## src/rtl/mode_sequencer_pkg.sv

```systemverilog
// Shared constants for the frame-synchronous mode sequencer and the pattern controller.
package mode_sequencer_pkg;

  localparam logic [1:0] CFG_ADDR_STAGED = 2'd0;
  localparam logic [1:0] CFG_ADDR_MASK   = 2'd1;
  localparam logic [1:0] CFG_ADDR_DWELL  = 2'd2;
  localparam logic [1:0] CFG_ADDR_CTRL   = 2'd3;

  localparam int unsigned CTRL_AUTO   = 0;
  localparam int unsigned CTRL_SCROLL = 1;

  localparam logic [2:0] MODE_PASS    = 3'd0;
  localparam logic [2:0] MODE_BARS    = 3'd1;
  localparam logic [2:0] MODE_CHECKER = 3'd2;
  localparam logic [2:0] MODE_GRAD    = 3'd3;
  localparam logic [2:0] MODE_GRID    = 3'd4;
  localparam logic [2:0] MODE_NOISE   = 3'd5;
  localparam logic [2:0] MODE_RINGS   = 3'd6;
  localparam logic [2:0] MODE_SCROLL  = 3'd7;

  typedef enum logic {
    StManual = 1'b0,
    StAuto   = 1'b1
  } seq_state_e;

endpackage

```

## src/rtl/mode_sequencer_rr_pick.sv

```systemverilog
// Round-robin pick of the next enabled mode after cur; cur itself is considered last.
module mode_rr_pick (
  input  logic [2:0] cur,
  input  logic [7:0] mask,
  output logic [2:0] next,
  output logic       found
);

  logic [2:0]  start;
  logic [15:0] dbl;
  logic [7:0]  rot;
  logic [2:0]  offs;

  always_comb begin
    start = cur + 3'd1;
    dbl   = {mask, mask} >> start;
    rot   = dbl[7:0];
    offs  = 3'd0;
    // Descending scan so the lowest set bit of the rotated mask wins.
    for (int i = 7; i >= 0; i--) begin
      if (rot[i]) offs = i[2:0];
    end
    found = |mask;
    next  = start + offs;
  end

endmodule

```

## src/rtl/mode_sequencer.sv

```systemverilog
// Holds live mode params and line offset; commits host or auto-cycle changes only at frame end.
module mode_sequencer
  import mode_sequencer_pkg::*;
#(
  parameter logic [7:0] DEFAULT_DWELL = 8'd60,
  parameter logic [7:0] DEFAULT_MASK  = 8'hFF
) (
  input  logic       clk,
  input  logic       reset,
  input  logic       frame_end,
  input  logic       cfg_valid,
  output logic       cfg_ready,
  input  logic [1:0] cfg_addr,
  input  logic [7:0] cfg_data,
  output logic [7:0] mode_params,
  output logic [7:0] voffset,
  output logic       mode_change,
  output logic       auto_on
);

  logic [7:0] staged, mask, dwell, dcount, dwell_last;
  logic [1:0] ctrl;
  logic       pending, wr, expire, advance, found;
  logic [2:0] next_mode;
  seq_state_e state;

  mode_rr_pick u_pick (
    .cur   (mode_params[6:4]),
    .mask  (mask),
    .next  (next_mode),
    .found (found)
  );

  // Writes are refused on frame_end so a write never races a commit.
  assign cfg_ready = ~frame_end;
  assign wr        = cfg_valid & cfg_ready;
  assign auto_on   = ctrl[CTRL_AUTO];

  always_comb begin
    state      = ctrl[CTRL_AUTO] ? StAuto : StManual;
    dwell_last = (dwell == 8'd0) ? 8'd0 : dwell - 8'd1;
    expire     = (state == StAuto) && (dcount >= dwell_last);
    advance    = expire && found && (next_mode != mode_params[6:4]);
  end

  always_ff @(posedge clk or posedge reset) begin
    if (reset) begin
      mode_params <= 8'd0;
      voffset     <= 8'd0;
      mode_change <= 1'b0;
      staged      <= 8'd0;
      pending     <= 1'b0;
      mask        <= DEFAULT_MASK;
      dwell       <= DEFAULT_DWELL;
      ctrl        <= 2'd0;
      dcount      <= 8'd0;
    end else begin
      mode_change <= 1'b0;
      if (wr) begin
        case (cfg_addr)
          CFG_ADDR_STAGED: begin
            staged  <= cfg_data;
            pending <= 1'b1;
          end
          CFG_ADDR_MASK:  mask  <= cfg_data;
          CFG_ADDR_DWELL: dwell <= cfg_data;
          default: begin
            ctrl <= cfg_data[1:0];
            if (cfg_data[CTRL_AUTO] != ctrl[CTRL_AUTO]) dcount <= 8'd0;
          end
        endcase
      end
      if (frame_end) begin
        if (pending) begin
          mode_params <= staged;
          voffset     <= 8'd0;
          pending     <= 1'b0;
          dcount      <= 8'd0;
          mode_change <= 1'b1;
        end else begin
          case (state)
            StAuto:  dcount <= expire ? 8'd0 : dcount + 8'd1;
            default: dcount <= 8'd0;
          endcase
          if (advance) begin
            mode_params[6:4] <= next_mode;
            voffset          <= 8'd0;
            mode_change      <= 1'b1;
          end else if (ctrl[CTRL_SCROLL]) begin
            voffset <= voffset + 8'd1;
          end
        end
      end
    end
  end

endmodule
```

## config.mk

```make
export PLATFORM = asap7
export DESIGN_NAME = mode_sequencer
export DESIGN_NICKNAME = d
export VERILOG_FILES = /design/src/rtl/mode_sequencer_pkg.sv /design/src/rtl/mode_sequencer_rr_pick.sv /design/src/rtl/mode_sequencer.sv
export SDC_FILE = /design/constraint.sdc
export NUM_CORES = 1
export LEC_CHECK = 0
export ABC_AREA = 0
export BUFFER_PORTS_ARGS = -buffer_cell BUFx2_ASAP7_75t_R
export CAP_MARGIN = 20
export CORE_ASPECT_RATIO = 1.4
export CORE_UTILIZATION = 25
export CORNER = WC
export DETAILED_ROUTE_END_ITERATION = 16
export GPL_TIMING_DRIVEN = 0
export SYNTH_ARGS = -nofsm -noshare
export SYNTH_HDL_FRONTEND = slang
export SYNTH_SLANG_ARGS = --single-unit
export TNS_END_PERCENT = 1
```

## constraint.sdc

```tcl
# times in ps, capacitances in fF
create_clock -name clk -period 2440 [get_ports clk]
set_clock_uncertainty 15 [all_clocks]
set_input_delay 610 -clock clk [delete_from_list [all_inputs] [get_ports clk]]
set_output_delay 610 -clock clk [all_outputs]
set_load 1 [all_outputs]
```

* After elaboration in Yosys (flattened, before gate mapping) *
Index checks and enable logic that the tools add are counted.

word-level totals
  bits in writable memories = 0
  memories kept = 0
  output and inout port bits = 19
  logic and storage cells = 73
  bits in latches = 0
  input port bits = 14
  flip-flop bits (word level) = 52
  ROM bits = 0

cells by class
  div/mod/pow operators = 0
  muxes and demuxes = 29
  equality and inequality tests = 5
  reductions and logical operators = 19
  multiply operators = 0
  order comparisons = 1
  add/subtract/negate cells = 5
  shift-type cells = 1
  bitwise logic cells = 3

operator list
  kind                   count
  $mux W8                11
  $mux W3                10
  $add A8 B1 Y8 const B  2
  $shr A16 B3 Y8         1
  $reduce_and A2 Y1      7
  $ge A8 B8 Y1           1
  $logic_not A8 Y1       1
  $mux W1                8
  $reduce_or A8 Y1       1
  $sub A8 B1 Y8 const B  1
  $reduce_bool A2 Y1     3
  $add A3 B1 Y3 const B  1
  $add A3 B3 Y3          1
  $logic_and A1 B1 Y1    3
  $ne A3 B3 Y1           1
  $reduce_and A3 Y1      1
  $reduce_bool A3 Y1     1
  $reduce_or A3 Y1       1
  $eq A2 B1 Y1 const B   1
  $eq A2 B2 Y1 const B   1
  $logic_not A2 Y1       1
  $ne A2 B1 Y1 const B   1
  $not A1 Y1             2
  $and A1 B1 Y1          1
  $ne A1 B1 Y1           1

* Depth between registers and ports, before layout *
Gate-level depths: netlist (run 1).

  depth after elaboration = 16
  gate-level depth with buffers = 20
  depth with buffers taken out = 17

* Hierarchy *
From an unflattened synthesis (run 1), not the netlist that was laid out.

second synthesis, totals
  cells, all modules = 384
  area, all modules = 51.861 µm²

by module, submodules not included
  module          sequential area each (µm²)  area an instance (µm²)  instances  cells an instance
  mode_sequencer  19.712                      43.653                  1          307
  mode_rr_pick    0.000                       8.209                   1          77

* Least setup slack after synthesis (run 1) *
No wires, ideal clock.

  path type = input to output
  start = in frame_end
  end = out cfg_ready
  path slack = 1126.9 ps
  data required time = 1815.0 ps
  cell stages on the path = 2
  arrival = 688.1 ps
  buffers on the path = 1
  path through = INVx1 -> BUFx2

between the ends
  longest elaborated chain between the ends = 1

RTL lines
  item             RTL line              RTL
  start, declared  mode_sequencer.sv:10  input logic frame_end,
  $not A1 Y1       mode_sequencer.sv:35  assign cfg_ready = ~frame_end;
  end, declared    mode_sequencer.sv:12  output logic cfg_ready,

No other way between the ends.

* Worst setup path after layout (run 1) *
Same ends and word-level chain as after synthesis.

==> results.cfg, run 1 <==
[run_status]
status = complete, no violations

[detailed_routing]
drt-initial-drc-count = 110
drc = 0
wl_m2_um = 386
m4_length_um = 60
drt-pass1-iter-count = 4
vias_per_cell = 6.39
wire_per_inst_um = 1.88
drt_wl_total_mm = 1.13
ant_nets = 0
wl_m3_um = 659
vias = 3849

[power]
switching_share_pct = 40.1
p_int_uw = 58.0
pwr-share-clk_pct = 11.9
p_leak_uw = 0.589
p_switching_uw = 39.2
pwr-share-comb_pct = 58.8
ir_drop_uv = 472
total_power_uw = 97.8
p_seq_share_pct = 29.3
power.density_nw_per_um2 = 1540

[global_routing]
grt_start_max_net_pins = 28
track_usage_pct = 5.13
overflow = 0
grt_pass1_vias = 3783
grt_first_pass_wirelength_mm = 1.86

[layout]
finalNetCount = 490
areaGrowthSynthToFinish_pct = 18.7
layout-drive-gt1-share_pct = 35.1
stdcell_area_um2 = 63.7
mostFrequentLayoutCells = DFFASRHQNx1, TIEHIx1, OA21x2, BUFx2, INVx1
diodes = 0
final_core_util_pct = 30.4

[sta]
finalHoldViolCount = 0
period_minus_slack_ps = 1437
min_period_over_period_pct = 58.9
finalSetupTns_ps = 0
fmax_mhz = 696
hold_ws_ps = 89.0
slew_violations = 0
worst_slew_pin_slew_ps = 131
slew_headroom_pct = 59.2
final-setup-viol-count = 0
rsz0062_at_grt = false

[cts]
cts_setup_buffers = 0
clk_path_buf_depth = 2
htreeDepth = 2
cts-root-buf = BUFx4
holdBufCountCts = 0
cts_tree = built
cts_buffers = 5
clk_pin_slew_ps = 49
post_cts_resized = 0
clk-insertion-delay-late_ps = 88
clkSinkCount = 52

[worst_setup_path]
start_kind = primary input
timing.critical_path.required_ps = 1815
r2r_cells = 20
startpoint = frame_end
reg2reg_slack_ps = 1416
arrival_ps = 812
regToRegEndpoint = voffset[0]
critPathCaptureType = output port
endpoint = cfg_ready
crit_fanout = 10
path_class = primary input to output port
reg2reg_from = mode_params[5]

[floorplanning]
die_y_um = 19.3
row_count = 63
ios = 33
die_area_um2 = 278
core_area_um2 = 209
initial_core_util_pct = 25.6
die_w_um = 14.4

[placed_design]
io_buffers = 32
dpl_cell_area_um2 = 62.6
gp_congestion = 0.561
hpwlAfterDp_um = 924

[yosys]
yosysUniqueCellTypes = 38
ys_async_sr_fraction_pct = 100
postSynthAreaPerCell_um2 = 0.140
synth.ff_latch_count = 52
netlist_area_um2 = 53.7
netlist_instances = 383
synth_top_area_cell = DFFASRHQNx1
synthFlopType = DFFASRHQNx1
synth_top_area_share_pct = 36.7
seq_area_frac_synth_pct = 36.7
synth.top_cells.by_area = DFFASRHQNx1, OA21x2, AO211x2
synth_warnings = 1

[flow_run]
maxCapViolCount = 0

[hold_path]
hold_class = flop to flop
## critical path, cell delays in order
cell   delay [ps]
BUFx2          39
INVx1          48
BUFx2          67
BUFx2          43
## power groups by stage
stage               registers [uW]  logic, uW  clock network (uW)
finish                        28.6       57.6                11.6
global route                  29.0       60.4                12.4
CTS                           28.7       57.5                12.0
detailed placement            29.2       57.4                   0
global placement              29.1       56.6                   0
floorplan                     28.5       48.8                   0
## final cells by class
class | count | area (um^2)
Inverter | 42 | 1.88
Timing Repair Buffer | 34 | 2.97
Buffer | 18 | 1.81
Clock inverter | 2 | 0.423
Tap cell | 126 | 3.67
Tie cell | 52 | 2.27
Multi-Input combinational cell | 270 | 30.3
Clock buffer | 6 | 0.714
Sequential cell | 52 | 19.7
Fill cell | 966 | 146
## layer usage
| metal | GRT usage, % | part of all wire [%] |
|---|---|---|
| M3 | 12.5 | 58 |
| M5 | 1.19 | 2.3 |
| M6 | 0 | 0 |
| M4 | 0.931 | 5.3 |
| M7 | 0 | 0 |
| M2 | 9.85 | 34 |
## metrics by stage
stage	worst slack [ps]	cells
finish	1003	602
global route	997	602
CTS	1004	602
detailed placement	1004	594
global placement	1003	592
floorplan	1127	434
## state kept, by name, indices dropped and copies added (netlist names)
| register | flops |
|---|---|
| mask | 8 |
| dcount | 8 |
| staged | 8 |
| pending | 1 |
| mode_params | 8 |
| mode_change | 1 |
| voffset | 8 |
| ctrl | 2 |
| dwell | 8 |
## how the worst min path moves through the flow
| stage | from | end | cells past startpoint |
|---|---|---|---|
| after floorplan | staged[0] | mode_params[0] | 2 |
| after global placement | mode_params[3] | mode_params[3] | 2 |
| after detailed placement | mode_params[0] | mode_params[0] | 2 |
| after CTS | staged[4] | mode_params[4] | 2 |
| after global routing | staged[4] | mode_params[4] | 2 |
| final | staged[4] | mode_params[4] | 2 |
## synthesized netlist by cell type (5+ instances only)
master	instances
INVx1	41
NAND2x1	36
OR2x2	7
AO211x2	17
AND4x1	11
DFFASRHQNx1	52
AND3x1	19
AO221x1	5
OR4x1	11
AO21x1	30
AOI22x1	7
NOR2x1	12
AOI211x1	6
OR3x1	9
OA211x2	9
OA21x2	49
BUFx2	12
AND2x2	10
## cell families (layout without fill, tap and decap cells)
group	count (synthesis)	after routing	share of synthesized area [%]
buffers and inverters	60	102	6.82
flip-flops	52	52	36.7
AO/OA/AOI/OAI	138	138	32.3
AND/OR/NAND/NOR	123	123	21.4
XOR/XNOR	7	7	2.09
other	1	52	0.0815
adder cells (fa/ha/maj)	2	2	0.625
Power figures use the tool's default switching activity.
==> run 2, diff against run 1 <==
Settings changed: ABC_AREA 0 to 1.
Clock period 2440 ps to 1380 ps, I/O delays scaled along.
==> run 2 against run 1 <==
  * Routed wire length rose by 2.3%
  * First-iteration DRC count down 37%
  * Hold slack worse by 13 ps
  * Die area up 9.3%
  * Global-route usage down 0.28 points
  * Sequential share of layout area shrank 2.6 points
  * Flip-flop and latch count is the same
  * Critical endpoint is now voffset[1]
  * Highest routed layer unchanged
==> results.cfg, run 2 <==
[yosys]
ys_async_sr_fraction_pct = 100
synth_warnings = 1
postSynthAreaPerCell_um2 = 0.126
synth.top_cells.by_area = DFFASRHQNx1, NOR2x1, AOI21x1
yosysUniqueCellTypes = 34
synth_top_area_cell = DFFASRHQNx1
synth.ff_latch_count = 52
synthFlopType = DFFASRHQNx1
netlist_area_um2 = 59.4
yosysMostFrequentCell = NOR2x1
netlist_instances = 471
synth_top_area_share_pct = 33.2
yosys-top-cells-count = NOR2x1, INVx1, DFFASRHQNx1, AOI21x1, OAI21x1
seq_area_frac_synth_pct = 33.2

[global_routing]
grt_start_max_net_pins = 25
grt_pass1_vias = 3852
track_usage_pct = 4.85
grt_first_pass_wirelength_mm = 1.91
overflow = 0

[placed_design]
hpwlAfterDp_um = 962
gp_congestion = 0.533
io_buffers = 32
dp.cells = 690
post-place-ws_ps = 485

[detailed_routing]
drt-initial-drc-count = 69
drt_wl_total_mm = 1.16
drt-pass1-iter-count = 3
ant_nets = 0
vias = 3972
vias_per_cell = 5.69
wire_per_inst_um = 1.66
drc = 0

[worst_setup_path]
critPathCaptureType = flop
crit_path_max_incr_delay_ps = 101
path_class = flop to flop
cpMostUsedCell = AOI21x1
cp_cell_sequence = BUFx6f -> XOR2x2 -> OAI21x1 -> AOI21x1 -> NOR2x1 -> NAND2x1 -> AOI21x1 -> OAI21x1 -> AO21x1 -> NOR2x1 -> FAx1 -> XOR2x2 -> INVx1 -> NAND3x2 -> NAND3x1 -> AOI21x1 -> INVx1 -> AOI21x1 -> BUFx3 -> NAND2x1 -> AOI21x1
start_kind = flop
arrival_ps = 942
crit_fanout = 10
critPathSlowestCell = DFFASRHQNx1
timing.critical_path.required_ps = 1424

[floorplanning]
die_w_um = 15.0
die_y_um = 20.2
ios = 33
row_count = 67
core_area_um2 = 234
initial_core_util_pct = 25.3
die_area_um2 = 304

[layout]
final_cell_count_no_fill = 698
areaGrowthSynthToFinish_pct = 17.1
layout-drive-gt1-share_pct = 19.9
final_common_cell = NOR2x1
diodes = 0
finalNetCount = 578
mostFrequentLayoutCells = NOR2x1, INVx1, DFFASRHQNx1, TIEHIx1, AOI21x1

[cts]
clk-insertion-delay-late_ps = 88
htreeDepth = 2
post_cts_resized = 0
cts_tree = built
holdBufCountCts = 0
clk_pin_slew_ps = 49
clkSinkCount = 52
clk_path_buf_depth = 2
cts_setup_buffers = 0
cts_buffers = 5
cts-root-buf = BUFx4

[sta]
slew_headroom_pct = 54.6
finalSetupTns_ps = 0
final-setup-viol-count = 0
period_minus_slack_ps = 898
slew_violations = 0
finalHoldViolCount = 0
rsz0062_at_grt = false
fmax_mhz = 1110
min_period_over_period_pct = 65.1
worst_slew_pin_slew_ps = 145
setup_slack_ps = 482

[power]
ir_drop_uv = 873
total_power_uw = 258
power.density_nw_per_um2 = 3720
p_leak_uw = 0.640

[run_status]
status = complete, no violations

[hold_path]
hold_class = flop to flop

[flow_run]
maxCapViolCount = 0
-- run 2: final timing paths --
path | depth (start not counted) | slack (ps) | endpoint | start
max in group asynchronous | 4 | 962 | mask[1] | reset
max reg2reg | 21 | 482 | voffset[1] | mode_params[4]
min | 1 | 76 | voffset[7] | voffset[7]
min reg2reg | 1 | 76 | voffset[7] | voffset[7]
min in group asynchronous | 2 | 249 | dcount[3] | reset
max | 21 | 482 | voffset[1] | mode_params[4]
-- run 2: cells by family after synthesis --
| group | synth area share, % |
|---|---|
| AO/OA/AOI/OAI | 26.4 |
| AND/OR/NAND/NOR | 26.4 |
| flip-flops | 33.2 |
| adder cells (fa/ha/maj) | 0.786 |
| XOR/XNOR | 5.67 |
| other | 0.0737 |
| buffers and inverters | 7.47 |
-- run 2: through the flow --
stage	hold slack, ps	util [%]	instance area (um^2)
2_1_floorplan	73.9	-	61.6
3_3_place_gp	77.8	28.9	67.8
3_5_place_dp	77.8	29.2	68.4
4_1_cts	77.2	29.6	69.5
5_1_grt	80.4	29.6	69.5
6_report	76.4	29.6	69.5
-- run 2: layer usage --
metal / vias to the layer above / wire length, um / global-route usage, %
M1: 1636 / - / -
M2: 2225 / 435 / 9.95
M3: 87 / 657 / 11.5
M4: 24 / 38 / 0.766
M5: 0 / 26 / 1.00
M6: 0 / 0 / 0
M7: - / 0 / 0
-- run 2: worst max-delay path: cells and delay by family, from the launching register on --
family	cells	cell delay (ps)
AO/OA/AOI/OAI	8	236
buffers and inverters	4	148
AND/OR/NAND/NOR	6	178
flip-flops	1	101
adder cells (fa/ha/maj)	1	42
XOR/XNOR	2	141
-- run 2: layout make-up --
type                       count  area (um^2)
fill                        1113          165
clock inverter                 3        0.539
sequential                    52         19.7
inverter                      65         2.89
clock buffer                   5        0.510
tie                           52         2.27
multi-input combinational    339         35.2
buffer                        14         1.57
tap                          134         3.91
timing repair buffer          34         2.92
-- run 2: power by group --
part	switching, uW	internal [uW]	leakage, uW
clock	12.5	6.45	0.0138
combinational	114	76.9	0.508
sequential	7.62	40.2	0.118
==> run 3, diff against run 2 <==
Clock period 1380 ps to 746 ps, I/O delays scaled along.
==> run 3 against run 2 <==
  * The run now ends with negative setup slack unresolved
  * Register-to-register slack lost 580 ps
  * Die area is the same
  * Combinational power grew 110%
==> results.cfg, run 3 (synthesized netlist as in run 2, its figures left out) <==
[run_status]
status = complete, but fails checks
violations = negative setup slack

[sta]
fmax_mhz = 1190
worst_slew_pin_slew_ps = 145
final-setup-viol-count = 12
slew_headroom_pct = 54.8
finalHoldViolCount = 0
slew_violations = 0
min_period_over_period_pct = 113
setup_slack_ps = -95.7
period_minus_slack_ps = 842
rsz0062_at_grt = true

[global_routing]
track_usage_pct = 4.96
overflow = 0
grt_first_pass_wirelength_mm = 1.96
grt_pass1_vias = 3978
grt_start_max_net_pins = 25

[placed_design]
io_buffers = 32
hpwlAfterDp_um = 965
post-place-ws_ps = -122
gp_congestion = 0.531
dp.cells = 690

[hold_path]
holdPathEnd = voffset[7]
worstHoldStart = voffset[7]
holdPathStages = 1
hold_class = flop to flop

[floorplanning]
core_area_um2 = 234
ios = 33
row_count = 67
die_w_um = 15.0
die_y_um = 20.2
die_area_um2 = 304
initial_core_util_pct = 25.3

[layout]
final_common_cell = NOR2x1
final_cell_count_no_fill = 727
finalNetCount = 607
layout-drive-gt1-share_pct = 23.9
mostFrequentLayoutCells = NOR2x1, INVx1, BUFx2, DFFASRHQNx1, TIEHIx1
diodes = 0
areaGrowthSynthToFinish_pct = 21.6

[worst_setup_path]
critPathCaptureType = flop
reg2reg_from = mode_params[4]
regToRegEndpoint = voffset[6]
timing.critical_path.required_ps = 791
r2r_cells = 21
crit_fanout = 8
start_kind = flop
arrival_ps = 887
reg2reg_slack_ps = -96
path_class = flop to flop

[cts]
cts-root-buf = BUFx4
holdBufCountCts = 0
cts_buffers = 5
clk_path_buf_depth = 2
clk-insertion-delay-late_ps = 88
htreeDepth = 2
cts_tree = built
clkSinkCount = 52
clk_pin_slew_ps = 46

[detailed_routing]
ant_nets = 0
drt-pass1-iter-count = 2
drt-initial-drc-count = 81
vias = 4205
wire_per_inst_um = 1.64
vias_per_cell = 5.78
drt_wl_total_mm = 1.19
drc = 0

[power]
power.density_nw_per_um2 = 7200
ir_drop_uv = 1960
p_leak_uw = 0.689

[flow_run]
maxCapViolCount = 0
==> run 3: report_power, final <==
part | leakage, uW | switching (uW) | internal, uW
Sequential | 0.118 | 14.0 | 74.3
Combinational | 0.555 | 222 | 171
Clock | 0.0158 | 22.4 | 15.4
==> run 3: critical path: stages (launching register included) <==
cell and delay [ps]:
DFFASRHQNx1 107, BUFx6f 40, XOR2x2 86, OAI21x1 39, AOI21x1 29, NOR2x1 31
NAND2x1 22, AOI21x1 17, OAI21x1 26, AO21x1 39, NOR2x1 26, FAx1 40
XOR2x2 57, BUFx3 32, NOR3x1 22, OAI21x1 19, AOI21x1 30, INVx1 21
AOI21x1 31, BUFx6f 43, NAND2x1 16, AOI21x1 18
==> run 3: metrics by stage <==
| stage | util [%] | hold slack [ps] | TNS, ps | area (um^2) | power, uW |
|---|---|---|---|---|---|
| after floorplan | - | 73.7 | -572 | 61.7 | 403 |
| after global placement | 29.0 | 77.5 | -1344 | 67.9 | 446 |
| after detailed placement | 29.2 | 78.6 | -1339 | 68.6 | 448 |
| after CTS | 30.5 | 78.0 | -1153 | 71.4 | 514 |
| after global routing | 30.8 | 81.9 | -1477 | 72.2 | 546 |
| final | 30.8 | 77.5 | -1045 | 72.2 | 520 |
==> run 3: area by class of cell <==
| cell class | count | area [um^2] |
|---|---|---|
| tap | 134 | 3.91 |
| inverter | 65 | 2.90 |
| tie | 52 | 2.27 |
| clock buffer | 6 | 0.714 |
| clock inverter | 2 | 0.408 |
| timing repair buffer | 63 | 5.41 |
| sequential | 52 | 19.7 |
| multi-input combinational | 339 | 35.2 |
| buffer | 14 | 1.66 |
| fill | 1110 | 162 |
==> run 3: worst max-delay path by stage <==
stage / startpoint / end / slack [ps] / cells after the start
finish: mode_params[4] / voffset[6] / -96 / 21
global route: mode_params[4] / mode_params[5] / -132 / 21
CTS: mode_params[4] / mode_params[5] / -110 / 21
detailed placement: mode_params[4] / voffset[7] / -122 / 19
global placement: mode_params[4] / voffset[7] / -123 / 19
floorplan: mode_params[4] / mode_params[4] / -57 / 21
==> run 3: what timing repair did <==
action                                  CTS  global route
pin swaps                                21            10
gates cloned                              2             0
setup buffers                            18             9
resized for setup                         1             2
endpoints found under the setup margin   12            12
==> run 3: layer usage <==
metal | vias up | wire, um | track usage [%]
M7 | - | 0 | 0
M6 | 0 | 0 | 0
M5 | 0 | 25 | 0.973
M4 | 26 | 48 | 0.999
M3 | 120 | 679 | 11.6
M2 | 2365 | 437 | 10.1
M1 | 1694 | - | -
